`src/rtl/audio_pkg.sv`:
```
// Shared audio types: sample layout, frame geometry, silence word and
// the scheduler FSM state encoding.
package audio_pkg;

    localparam int SAMPLE_W      = 48;
    localparam int CH_W          = 24;
    localparam int FRAME_SCLKS   = 64;
    localparam int DRAIN_STROBES = 2 * FRAME_SCLKS;

    localparam logic [SAMPLE_W-1:0] SILENCE = '0;

    localparam logic [1:0] ST_IDLE  = 2'd0;
    localparam logic [1:0] ST_PRIME = 2'd1;
    localparam logic [1:0] ST_RUN   = 2'd2;
    localparam logic [1:0] ST_DRAIN = 2'd3;

    typedef enum logic [1:0] {
        IDLE  = ST_IDLE,
        PRIME = ST_PRIME,
        RUN   = ST_RUN,
        DRAIN = ST_DRAIN
    } state_t;

    typedef struct packed {
        logic [CH_W-1:0] left;
        logic [CH_W-1:0] right;
    } sample_t;

endpackage

```
`src/rtl/i2s_strobe_gen.sv`:
```
// mclk/sclk enable strobe generator: one-cycle pulses every MCLK_DIV / SCLK_DIV
// cycles while en=1. Ports: clk, rst, en, clr (phase reset) -> mclk_en, sclk_en.
module i2s_strobe_gen #(
    parameter int MCLK_DIV = 4,
    parameter int SCLK_DIV = 16
) (
    input  logic clk,
    input  logic rst,
    input  logic en,
    input  logic clr,
    output logic mclk_en,
    output logic sclk_en
);

    localparam int MW = $clog2(MCLK_DIV);
    localparam int SW = $clog2(SCLK_DIV);

    logic [MW-1:0] mcnt;
    logic [SW-1:0] scnt;
    logic          mpulse;
    logic          spulse;
    logic          mwrap;
    logic          swrap;

    assign mwrap = (mcnt == MW'(MCLK_DIV - 1));
    assign swrap = (scnt == SW'(SCLK_DIV - 1));

    // Pulses are registered, so the first one lands DIV cycles after clr.
    always_ff @(posedge clk) begin
        if (rst || clr) begin
            mcnt   <= '0;
            scnt   <= '0;
            mpulse <= 1'b0;
            spulse <= 1'b0;
        end else if (en) begin
            mpulse <= mwrap;
            spulse <= swrap;
            mcnt   <= mwrap ? '0 : mcnt + 1'b1;
            scnt   <= swrap ? '0 : scnt + 1'b1;
        end
    end

    assign mclk_en = mpulse & en;
    assign sclk_en = spulse & en;

endmodule

```
`src/rtl/i2s_tx_scheduler.sv`:
```
// I2S master front end: strobes, start/stop sequencing, 2-source arbitration,
// one-sample holding register with silence on underrun.
// Ports: src0/src1 sample streams in, i2s_* master interface out, busy,
// active_src, underrun_cnt/underrun_clr status.
module i2s_tx_scheduler
    import audio_pkg::*;
#(
    parameter int MCLK_DIV   = 4,
    parameter int SCLK_DIV   = 16,
    parameter int REFILL_WIN = 64
) (
    input  logic                clk,
    input  logic                rst,
    input  logic                cfg_enable,
    input  logic                cfg_prio,
    input  logic [SAMPLE_W-1:0] src0_data,
    input  logic                src0_valid,
    output logic                src0_ready,
    input  logic [SAMPLE_W-1:0] src1_data,
    input  logic                src1_valid,
    output logic                src1_ready,
    output logic                i2s_clk_en,
    output logic                i2s_mclk_en,
    output logic                i2s_sclk_en,
    output logic [SAMPLE_W-1:0] i2s_data,
    output logic                i2s_valid,
    input  logic                i2s_ready,
    output logic                busy,
    output logic                active_src,
    output logic [15:0]         underrun_cnt,
    input  logic                underrun_clr
);

    localparam int WIN_W = $clog2(REFILL_WIN + 1);
    localparam int DR_W  = $clog2(DRAIN_STROBES);

    state_t        state;
    state_t        nxt;
    sample_t       hold_data;
    logic          hold_valid;
    logic [WIN_W-1:0] win_cnt;
    logic [DR_W-1:0]  drain_cnt;

    logic refill;
    logic run_clks;
    logic run_entry;
    logic grant;
    logic grant_ok;
    logic take;
    logic consume;
    logic underrun_evt;
    logic drain_cnt_en;
    logic drain_done;

    // grant selects src1 when set; only meaningful with grant_ok
    assign grant_ok = src0_valid | src1_valid;
    assign grant    = cfg_prio ? src1_valid : ~src0_valid;
    assign take     = refill & grant_ok;
    assign consume  = i2s_ready & hold_valid;

    assign src0_ready = take & ~grant;
    assign src1_ready = take & grant;

    assign underrun_evt = (state == RUN) & ~hold_valid & ~grant_ok
                        & (win_cnt == WIN_W'(1));

    // Frame countdown starts once the last sample has left the hold register.
    assign drain_cnt_en = (state == DRAIN) & ~hold_valid;
    assign drain_done   = drain_cnt_en & i2s_sclk_en
                        & (drain_cnt == DR_W'(DRAIN_STROBES - 1));

    always_ff @(posedge clk) begin
        if (rst) state <= IDLE;
        else     state <= nxt;
    end

    always_comb begin
        nxt      = state;
        refill   = 1'b0;
        run_clks = 1'b0;
        unique case (state)
            IDLE: begin
                if (cfg_enable) nxt = PRIME;
            end
            PRIME: begin
                refill = ~hold_valid;
                if (hold_valid) nxt = RUN;
            end
            RUN: begin
                run_clks = 1'b1;
                refill   = ~hold_valid;
                if (!cfg_enable) nxt = DRAIN;
            end
            DRAIN: begin
                run_clks = 1'b1;
                if (drain_done) nxt = IDLE;
            end
            default: nxt = IDLE;
        endcase
    end

    assign run_entry = (state == PRIME) & (nxt == RUN);

    always_ff @(posedge clk) begin
        if (rst) begin
            hold_data  <= SILENCE;
            hold_valid <= 1'b0;
            active_src <= 1'b0;
        end else if (take) begin
            hold_data  <= grant ? src1_data : src0_data;
            hold_valid <= 1'b1;
            active_src <= grant;
        end else if (underrun_evt) begin
            hold_data  <= SILENCE;
            hold_valid <= 1'b1;
        end else if (consume) begin
            hold_valid <= 1'b0;
        end
    end

    always_ff @(posedge clk) begin
        if (rst)
            win_cnt <= '0;
        else if (consume)
            win_cnt <= WIN_W'(REFILL_WIN);
        else if (state == RUN && !hold_valid && win_cnt != '0)
            win_cnt <= win_cnt - 1'b1;
    end

    always_ff @(posedge clk) begin
        if (rst || !drain_cnt_en)
            drain_cnt <= '0;
        else if (i2s_sclk_en)
            drain_cnt <= drain_cnt + 1'b1;
    end

    // Clear wins over a coincident increment.
    always_ff @(posedge clk) begin
        if (rst || underrun_clr)
            underrun_cnt <= '0;
        else if (underrun_evt && underrun_cnt != '1)
            underrun_cnt <= underrun_cnt + 1'b1;
    end

    i2s_strobe_gen #(
        .MCLK_DIV (MCLK_DIV),
        .SCLK_DIV (SCLK_DIV)
    ) u_strobe (
        .clk     (clk),
        .rst     (rst),
        .en      (run_clks),
        .clr     (run_entry),
        .mclk_en (i2s_mclk_en),
        .sclk_en (i2s_sclk_en)
    );

    assign i2s_clk_en = run_clks;
    assign i2s_data   = hold_data;
    assign i2s_valid  = hold_valid;
    assign busy       = (state != IDLE);

endmodule

```
`config.mk`:
```
export PLATFORM = asap7
export DESIGN_NAME = i2s_tx_scheduler
export DESIGN_NICKNAME = d
export VERILOG_FILES = /design/src/rtl/audio_pkg.sv /design/src/rtl/i2s_strobe_gen.sv /design/src/rtl/i2s_tx_scheduler.sv
export SDC_FILE = /design/constraint.sdc
export NUM_CORES = 1
export LEC_CHECK = 0
export ABC_AREA = 1
export BUFFER_PORTS_ARGS = -buffer_cell BUFx2_ASAP7_75t_R
export CORE_ASPECT_RATIO = 1.75
export CORE_UTILIZATION = 47
export CORNER = TC
export CTS_CLUSTER_DIAMETER = 30
export CTS_CLUSTER_SIZE = 28
export DETAILED_ROUTE_END_ITERATION = 16
export PLACE_DENSITY_LB_ADDON = 0.3
export RECOVER_POWER = 100
export SLEW_MARGIN = 10
export SYNTH_ARGS = -nofsm -noshare
export SYNTH_HDL_FRONTEND = slang
export SYNTH_SLANG_ARGS = --single-unit
```
`constraint.sdc`:
```
# times in ps, capacitances in fF
create_clock -name clk -period 260 [get_ports clk]
set_input_delay 52 -clock clk [delete_from_list [all_inputs] [get_ports clk]]
set_output_delay 52 -clock clk [all_outputs]
set_load 1 [all_outputs]
```
# After elaboration in Yosys (flattened, before gate mapping)
# Index checks and enable logic that the tools add are counted.
dict set report totals {
  regBits 90
  out_inout_bits 72
  wordCells 80
  in_bits 104
}
dict set report op_classes {
  eq_ne 9
  n_addsub 5
  n_bitwise 18
  mux 18
  n_reduce_logical 17
}
# op n
set op_table {}
lappend op_table {{$mux W48} 3}
lappend op_table {{$add A16 B1 Y16 const B} 1}
lappend op_table {{$ne A16 B16 Y1 const B} 1}
lappend op_table {{$mux W7} 2}
lappend op_table {{$and A1 B1 Y1} 13}
lappend op_table {{$mux W2} 5}
lappend op_table {{$eq A2 B2 Y1 const B} 4}
lappend op_table {{$pmux W2 S4} 1}
lappend op_table {{$add A7 B1 Y7 const B} 1}
lappend op_table {{$eq A7 B1 Y1 const B} 1}
lappend op_table {{$eq A7 B7 Y1 const B} 1}
lappend op_table {{$reduce_bool A7 Y1} 1}
lappend op_table {{$sub A7 B1 Y7 const B} 1}
lappend op_table {{$mux W1} 6}
lappend op_table {{$reduce_bool A2 Y1} 3}
lappend op_table {{$reduce_or A2 Y1} 3}
lappend op_table {{$add A4 B1 Y4 const B} 1}
lappend op_table {{$eq A4 B4 Y1 const B} 1}
lappend op_table {{$mux W4} 1}
lappend op_table {{$not A1 Y1} 4}
lappend op_table {{$logic_and A1 B1 Y1} 3}
lappend op_table {{$logic_or A1 B1 Y1} 3}
lappend op_table {{$reduce_bool A3 Y1} 1}
lappend op_table {{$add A2 B1 Y2 const B} 1}
lappend op_table {{4 further kinds} 5}

# Logic depth before layout (Yosys ltp)
# Gate-level depths: netlist of run 1.
dict set report depth {
  word_depth 11
  ltp_mapped 10
  depth_no_buf 8
}

# Modules after synthesis
# Synthesis of run 1 repeated with hierarchy kept, for this count alone.
dict set report unflattened {
  hier_cells 680
  hier_area_um2 78.572
}
# mod cells_per_inst instances seq_area_each_um2 area_each_um2
set by_module_without_submodules {}
lappend by_module_without_submodules {i2s_tx_scheduler 638 1 23.911 72.725}
lappend by_module_without_submodules {i2s_strobe_gen 42 1 2.333 5.847}

# Least setup slack after synthesis of run 1
# Ideal clock, no wire load.
dict set report synth_path {
  kind {register to register}
  startpoint {register win_cnt[4]}
  endpoint {register hold_data, in the netlist i2s_data[20]}
  synth_period_minus_slack_ps 269.5
  required_ps 239.3
  slack_ps -9.5
  setup_time_ps 20.7
  t_arrival_ps 248.8
  n_path_buf 2
  path_stages_with_launch 10
  cell_sequence {DFFHQNx1 > NAND2x1 > NOR2x1 > NAND2x2 > NOR2x2 > NOR2x2 > BUFx6f > BUFx3 > AO21x1 > AOI21x1}
}
dict set report synth_between {
  elab_chain_len 3
}
# item line
set synth_rtl {}
lappend synth_rtl {{start, declared} i2s_tx_scheduler.sv:41} ;# logic [WIN_W-1:0] win_cnt;
lappend synth_rtl {{start signal, assigned} i2s_tx_scheduler.sv:125} ;# win_cnt <= WIN_W'(REFILL_WIN);
lappend synth_rtl {{start signal, assigned} i2s_tx_scheduler.sv:127} ;# win_cnt <= win_cnt - 1'b1;
lappend synth_rtl {{$eq A7 B1 Y1} i2s_tx_scheduler.sv:65} ;# & (win_cnt == WIN_W'(1));
lappend synth_rtl {{$and A1 B1 Y1} i2s_tx_scheduler.sv:65}
lappend synth_rtl {{$reduce_bool A2 Y1 (no line)} n/a}
lappend synth_rtl {{end signal, assigned} i2s_tx_scheduler.sv:110} ;# hold_data <= grant ? src1_data : src0_data;
lappend synth_rtl {{end, declared} i2s_tx_scheduler.sv:39} ;# sample_t hold_data;
# Every way passes these cells.
# A chain may end at the register's enable or synchronous reset.

# Worst setup path after layout of run 1
dict set report layout_path {
  startpoint {register state[1]}
  endpoint {output port src0_ready}
}
dict set report layout_between {
  elab_chain_len 5
  word_cells_on_any_way 6
  cone_classes {2 x eq/ne; 1 x mux; 2 x bitwise; 1 x reduce/logical}
}
# item line
set layout_rtl {}
lappend layout_rtl {{start, declared} i2s_tx_scheduler.sv:37} ;# state_t state;
lappend layout_rtl {{start signal, assigned} i2s_tx_scheduler.sv:74} ;# else state <= nxt;
lappend layout_rtl {{$eq A2 B2 Y1 / $eq A2 B1 Y1 (equally long branches)} i2s_tx_scheduler.sv:81} ;# unique case (state)
lappend layout_rtl {{$reduce_or A2 Y1 (no line) *} n/a}
lappend layout_rtl {{$mux W1 *} n/a}
lappend layout_rtl {{$and A1 B1 Y1 *} i2s_tx_scheduler.sv:58} ;# assign take = refill & grant_ok;
lappend layout_rtl {{$and A1 B1 Y1 *} i2s_tx_scheduler.sv:61} ;# assign src0_ready = take & ~grant;
lappend layout_rtl {{end, declared} i2s_tx_scheduler.sv:18} ;# output logic src0_ready,
# Mark *: on every way between the ends. The rest lies on a longest branch, timed or not.

==> results of run 1 <==
layer usage:
| layer | track usage (%) | wire length, µm | up-vias |
|---|---|---|---|
| M3 | 21.8 | 887 | 309 |
| M6 | 0 | 0 | 0 |
| M2 | 17.1 | 519 | 2990 |
| M1 | - | - | 2355 |
| M5 | 3.53 | 85 | 0 |
| M4 | 4.15 | 151 | 93 |
| M7 | 0 | 0 | - |
registers in the layout, indices dropped and copies added, names as in the netlist:
| signal | cells |
|---|---|
| u_strobe.mcnt | 2 |
| drain_cnt | 7 |
| state | 2 |
| u_strobe.spulse | 1 |
| i2s_data | 48 |
| u_strobe.scnt | 4 |
| win_cnt | 7 |
| i2s_valid | 1 |
| u_strobe.mpulse | 1 |
| active_src | 1 |
| underrun_cnt | 16 |
cells by family after synthesis:
group	share of synthesized area [%]
xor+xnor	1.38
flops	37.7
compound gates	32.0
simple gates	18.7
buf+inv	10.1
final cells by class:
type                    instances  area (µm²)
flip-flops and latches         90        26.2
inverters                     101        4.65
clock inverters                 5       0.714
clock buffers                  11        1.47
multi-input cells             338        37.0
repair buffers                279        23.7
fillers                       739        48.2
well taps                     118        3.44
how the worst max path moves through the flow:
| stage | endpoint | slack [ps] | cells after the start |
|---|---|---|---|
| 5_1_grt | src0_ready | -47 | 6 |
| 4_1_cts | src1_ready | -40 | 5 |
| 3_3_place_gp | i2s_data[32] | -8 | 9 |
| 6_report | src0_ready | -37 | 6 |
| 2_1_floorplan | underrun_cnt[12] | -7 | 8 |
| 3_5_place_dp | i2s_data[46] | -12 | 9 |
per-stage QoR:
| stage | util [%] | power [mW] | setup slack (ps) | TNS [ps] |
|---|---|---|---|---|
| 6_report | 66.9 | 1.01 | -37.3 | -989 |
| 3_3_place_gp | 60.9 | 0.718 | -8.19 | -163 |
| 5_1_grt | 66.9 | 1.04 | -46.6 | -1555 |
| 4_1_cts | 64.3 | 0.998 | -39.8 | -785 |
| 3_5_place_dp | 60.9 | 0.721 | -11.9 | -290 |
| 2_1_floorplan | - | 0.636 | -7.38 | -163 |
report_power, final:
part           leakage [nW]  total (mW)  internal [mW]  switching (mW)
Clock                  2.56       0.275          0.120           0.155
Combinational          72.5       0.271          0.136           0.134
Sequential             20.0       0.467          0.451          0.0165
Total                  95.1        1.01          0.707           0.306
worst max-delay path, delay by kind of cell, from the launching register on:
family,cells,cell delay [ps]
buffers and inverters,3,38
flip-flops,1,68
AND/OR/NAND/NOR,3,73
cell usage in the layout (no fill, tap or decap), drive strengths merged, types with 4 or more instances in the layout:
| cell | Yosys | final |
|---|---|---|
| BUF | 28 | 290 |
| INV | 101 | 105 |
| DFFHQN | 90 | 90 |
| AOI21 | 61 | 61 |
| AO21 | 61 | 61 |
| AOI22 | 48 | 48 |
| NOR2 | 48 | 48 |
| NAND2 | 38 | 38 |
| AND3 | 23 | 23 |
| OA21 | 13 | 13 |
| AND2 | 12 | 12 |
| OAI21 | 7 | 7 |
| XOR2 | 6 | 6 |
| OR3 | 4 | 4 |
| NAND3 | 4 | 4 |
what timing repair did:
action | in CTS | in global routing
endpoints found under the hold margin | 4 | 23
setup buffers | 15 | 6
resized for setup | 37 | 21
setup endpoints to repair | 59 | 73
hold buffers | 4 | 31
pin swaps | 11 | 40
gates cloned | 0 | 3
==> flow_summary_export.csv, run 1 <==
group,metric,value,unit
placement,portBuffers,175,
critical_path,r2r_slack,-22,ps
timing,worst_pin_slew,113,ps
outcome,status,"complete, but fails checks",
finish,area_delta_synth_final,39.7,%
synthesis,yosysMostFrequentCell,"INVx1",
timing,finalHoldViolCount,0,
timing,layout_setup_ws,-37.3,ps
synthesis,async_flop_share,0,%
global_routing,grt_overflow_total,0,
finish,final_area,97.2,µm²
power_and_ir_drop,peakVddDrop,3.61,mV
synthesis,yosys_register_bits,90,
critical_path,slowest_stage,"DFFHQNx1",
timing,fmax,3.36,GHz
routing,dr.pass1.iters,2,
placement,dp_cells,871,
critical_path,crit_start,"state[1]",
worst_hold_path,worstHoldStart,"src0_data[34]",
critical_path,r2r_cells,8,
timing,drv_slew,0,
placement,globalplace.congestion,0.553,
timing,slew_headroom,64.6,%
clock_tree,cts_root_buffer,"BUFx4",
timing,final-setup-viol-count,58,
routing,via_count,5747,
critical_path,slowest_delay,68,ps
floorplanning,pin_count,176,
synthesis,yosysTopAreaCell,"DFFHQNx1",
clock_tree,clkLatencyLatePin,66,ps
finish,diodes,0,
timing,rsz0062_at_grt,"true",
critical_path,cp_data_required_time,208,ps
routing,wire_per_inst,1.75,µm
timing,finalCriticalPeriod,297,ps
synthesis,synth_top_cell_area_share,37.7,%
global_routing,grt_max_degree,47,
synthesis,syn_nets,661,
clock_tree,clkTransAtPathRegs,30,ps
placement,placed_area,88.5,µm²
critical_path,reg2reg_from,"state[1]",
placement,dp_hpwl,1.26,mm
synthesis,yosys-top-cells-area,"DFFHQNx1, AOI21x1, AOI22x1, AO21x1, INVx1",
routing,routed_wl,1.64,mm
timing,skew,4.87,ps
clock_tree,cts.sinks,90,
critical_path,cp-start-kind,"register",
critical_path,path_cells,"AND2x2 > INVx2 > AND3x4 > INVx4 > NOR2x2 > BUFx3",
synthesis,ys_warn_count,1,
global_routing,grt_first_pass_wirelength,2.54,mm
synthesis,synth_area,69.6,µm²
power_and_ir_drop,power.density,10400,mW/mm²
synthesis,syn_avg_cell_area,0.125,µm²
finish,fin_cells,942,
synthesis,synthCells,557,
synthesis,yosysUniqueCellTypes,30,
clock_tree,cts_tree,"built",
synthesis,ys.flop_type,"DFFHQNx1",
clock_tree,cts_buffers,9,
critical_path,end_kind,"output pin",
routing,drc,0,
timing,finalCritPeriodShare,114,%
finish,final_net_count,923,
routing,ant_nets,0,
power_and_ir_drop,leakage,95.1,nW
synthesis,yosysSeqAreaShare,37.7,%
flow_run,drv_cap,0,
timing,fin_hold_ws,3.09,ps
critical_path,cp_data_arrival_time,245,ps
floorplanning,dieArea,203,µm²
floorplanning,initial_core_util,47.9,%
clock_tree,cts_max_level,3,
synthesis,synthTopCellsByCount,"INVx1, DFFHQNx1, AO21x1, AOI21x1, AOI22x1",
routing,drt_iter0_markers,96,
global_routing,grt_pass1_vias,5754,
floorplanning,rows,59,
floorplanning,die_x,11.2,µm
worst_hold_path,holdPathStages,3,
routing,vias_per_cell,6.10,
outcome,failed_checks,"negative setup slack",
global_routing,track_usage,9.62,%
worst_hold_path,min_to,"i2s_data[34]",
floorplanning,fp.dieH,18.1,µm
critical_path,critPathMaxFanout,4,
worst_hold_path,min_path_type,"primary input to register",
floorplanning,core_area,145,µm²
finish,drive_gt1_share,43.4,%
critical_path,r2r_end,"i2s_data[38]",
clock_tree,clockBufferDepth,2,
critical_path,critPathKind,"register to output pin",
No activity file was read; power rests on OpenSTA's default activity.
==> run 2: changes to the inputs <==
Settings changed: BUFFER_PORTS_ARGS -buffer_cell BUFx2_ASAP7_75t_R to -buffer_cell BUFx4_ASAP7_75t_R.
==> flow_summary_export.csv, run 2 (synthesis results as in run 1) <==
group,metric,value,unit
timing,worst_pin_slew,120,ps
worst_hold_path,min_path_type,"primary input to register",
critical_path,r2r_cells,10,
outcome,failed_checks,"negative setup slack",
critical_path,end_kind,"output pin",
finish,final_area,102,µm²
critical_path,critPathMaxFanout,3,
worst_hold_path,holdPathStages,2,
routing,route.m4.wl,166,µm
floorplanning,core_area,145,µm²
timing,slew_headroom,62.5,%
routing,wire_per_inst,1.87,µm
clock_tree,clockBufferDepth,2,
finish,final_net_count,900,
routing,routed_wl,1.72,mm
placement,portBuffers,175,
power_and_ir_drop,sw_frac_of_total,27.0,%
clock_tree,clkTransAtPathRegs,27,ps
power_and_ir_drop,p_sw,0.294,mW
clock_tree,cts_max_level,3,
routing,ant_nets,0,
routing,drc,0,
timing,skew,6.13,ps
timing,final-setup-viol-count,64,
finish,seqCellArea,26.2,µm²
critical_path,r2r_end,"i2s_data[26]",
routing,wl_m2,541,µm
routing,highest_layer,"M5",
worst_hold_path,worstHoldStart,"rst",
power_and_ir_drop,seqPwrFrac,42.9,%
global_routing,grt_max_degree,47,
critical_path,reg2reg_from,"state[1]",
critical_path,critPathKind,"register to output pin",
power_and_ir_drop,power.density,10700,mW/mm²
clock_tree,cts.sinks,90,
global_routing,track_usage,10.2,%
global_routing,grt_overflow_total,0,
finish,multi_input_comb_area,37.3,µm²
clock_tree,cts_hold_buffers,0,
routing,dr.pass1.iters,2,
clock_tree,cts_root_buffer,"BUFx4",
flow_run,drv_cap,0,
timing,layout_setup_ws,-45.1,ps
finish,area_delta_synth_final,46.6,%
timing,finalCritPeriodShare,117,%
finish,layout_common_cells,"BUFx4, INVx1, DFFHQNx1, AOI21x1, AO21x1",
critical_path,cp-start-kind,"register",
finish,fin_cells,919,
routing,vias_per_cell,6.24,
power_and_ir_drop,peakVddDrop,3.64,mV
power_and_ir_drop,leakage,109,nW
clock_tree,clkLatencyLatePin,66,ps
clock_tree,cts_tree,"built",
worst_hold_path,min_to,"win_cnt[6]",
finish,drive_gt1_share,41.8,%
finish,mostFrequentLayoutCell,"BUFx4",
finish,fill_cells,725,
floorplanning,initial_core_util,47.9,%
floorplanning,fp.dieH,18.1,µm
routing,via_count,5733,
routing,m3_length,930,µm
timing,fmax,3.28,GHz
clock_tree,cts_buffers,9,
finish,largest_register_ff_count,48,
timing,finalHoldViolCount,0,
timing,rsz0062_at_grt,"true",
floorplanning,pin_count,176,
timing,fin_hold_ws,6.87,ps
finish,diodes,0,
global_routing,grt_first_pass_wirelength,2.66,mm
timing,finalCriticalPeriod,305,ps
floorplanning,dieArea,203,µm²
power_and_ir_drop,p_comb_share,28.1,%
placement,globalplace.congestion,0.560,
timing,drv_slew,0,
power_and_ir_drop,pwr-share-clk,28.9,%
global_routing,grt_pass1_vias,5840,
floorplanning,die_x,11.2,µm
critical_path,r2r_slack,-27,ps
outcome,status,"complete, but fails checks",
placement,dp_cells,871,
routing,drt_iter0_markers,98,
critical_path,cp_data_required_time,208,ps
placement,placed_area,93.5,µm²
floorplanning,rows,59,
critical_path,cp_data_arrival_time,253,ps
placement,dp_hpwl,1.30,mm
power_and_ir_drop,p_int,0.795,mW
==> run 2: worst max-delay path by stage <==
stage / slack (ps) / end / from
6_report: -45 / src1_ready / state[1]
3_5_place_dp: -13 / underrun_cnt[0] / state[0]
4_1_cts: -46 / src1_ready / state[1]
3_3_place_gp: -10 / underrun_cnt[0] / state[0]
5_1_grt: -53 / src1_ready / state[1]
2_1_floorplan: -7 / underrun_cnt[12] / win_cnt[4]
==> run 2: metrics by stage <==
stage	setup slack [ps]	total power, mW	util, %	setup TNS (ps)
6_report	-45.1	1.09	70.2	-1401
5_1_grt	-53.5	1.11	70.2	-1880
4_1_cts	-46.2	1.07	68.1	-867
3_5_place_dp	-13.4	0.753	64.3	-486
3_3_place_gp	-9.83	0.750	64.3	-336
2_1_floorplan	-7.38	0.636	-	-163
==> run 2: final cells by class <==
| cell class | count | share of cell area [%] |
|---|---|---|
| clock inverters | 1 | 0.0714 |
| flip-flops and latches | 90 | 25.7 |
| inverters | 101 | 4.54 |
| well taps | 118 | 3.37 |
| multi-input cells | 338 | 36.5 |
| repair buffers | 256 | 27.5 |
| clock buffers | 15 | 2.26 |
==> run 2: power groups by stage <==
stage | Clock, mW | Sequential, mW | Combinational (mW)
2_1_floorplan | 0 | 0.483 | 0.153
3_3_place_gp | 0 | 0.485 | 0.265
3_5_place_dp | 0 | 0.485 | 0.268
4_1_cts | 0.316 | 0.467 | 0.289
5_1_grt | 0.327 | 0.469 | 0.319
6_report | 0.315 | 0.467 | 0.306
==> run 2: repair_timing <==
| action | in CTS | in global routing |
|---|---|---|
| resized for setup | 43 | 33 |
| gates cloned | 2 | 6 |
| setup buffers | 14 | 16 |
| pin swaps | 8 | 31 |
| endpoints found under the setup margin | 62 | 76 |
==> run 2: layer usage <==
layer | vias up | track usage, %
M3 | 325 | 23.1
M5 | 0 | 3.38
M4 | 89 | 4.73
M1 | 2308 | -
M6 | 0 | 0
M2 | 3011 | 18.0
M7 | - | 0
==> run 2: worst max-delay path, stage by stage (launching register included) <==
cell	delay, ps
DFFHQNx1	67
NOR2x1	24
INVx2	14
AND3x4	31
BUFx6f	17
AND2x4	19
BUFx6f	16
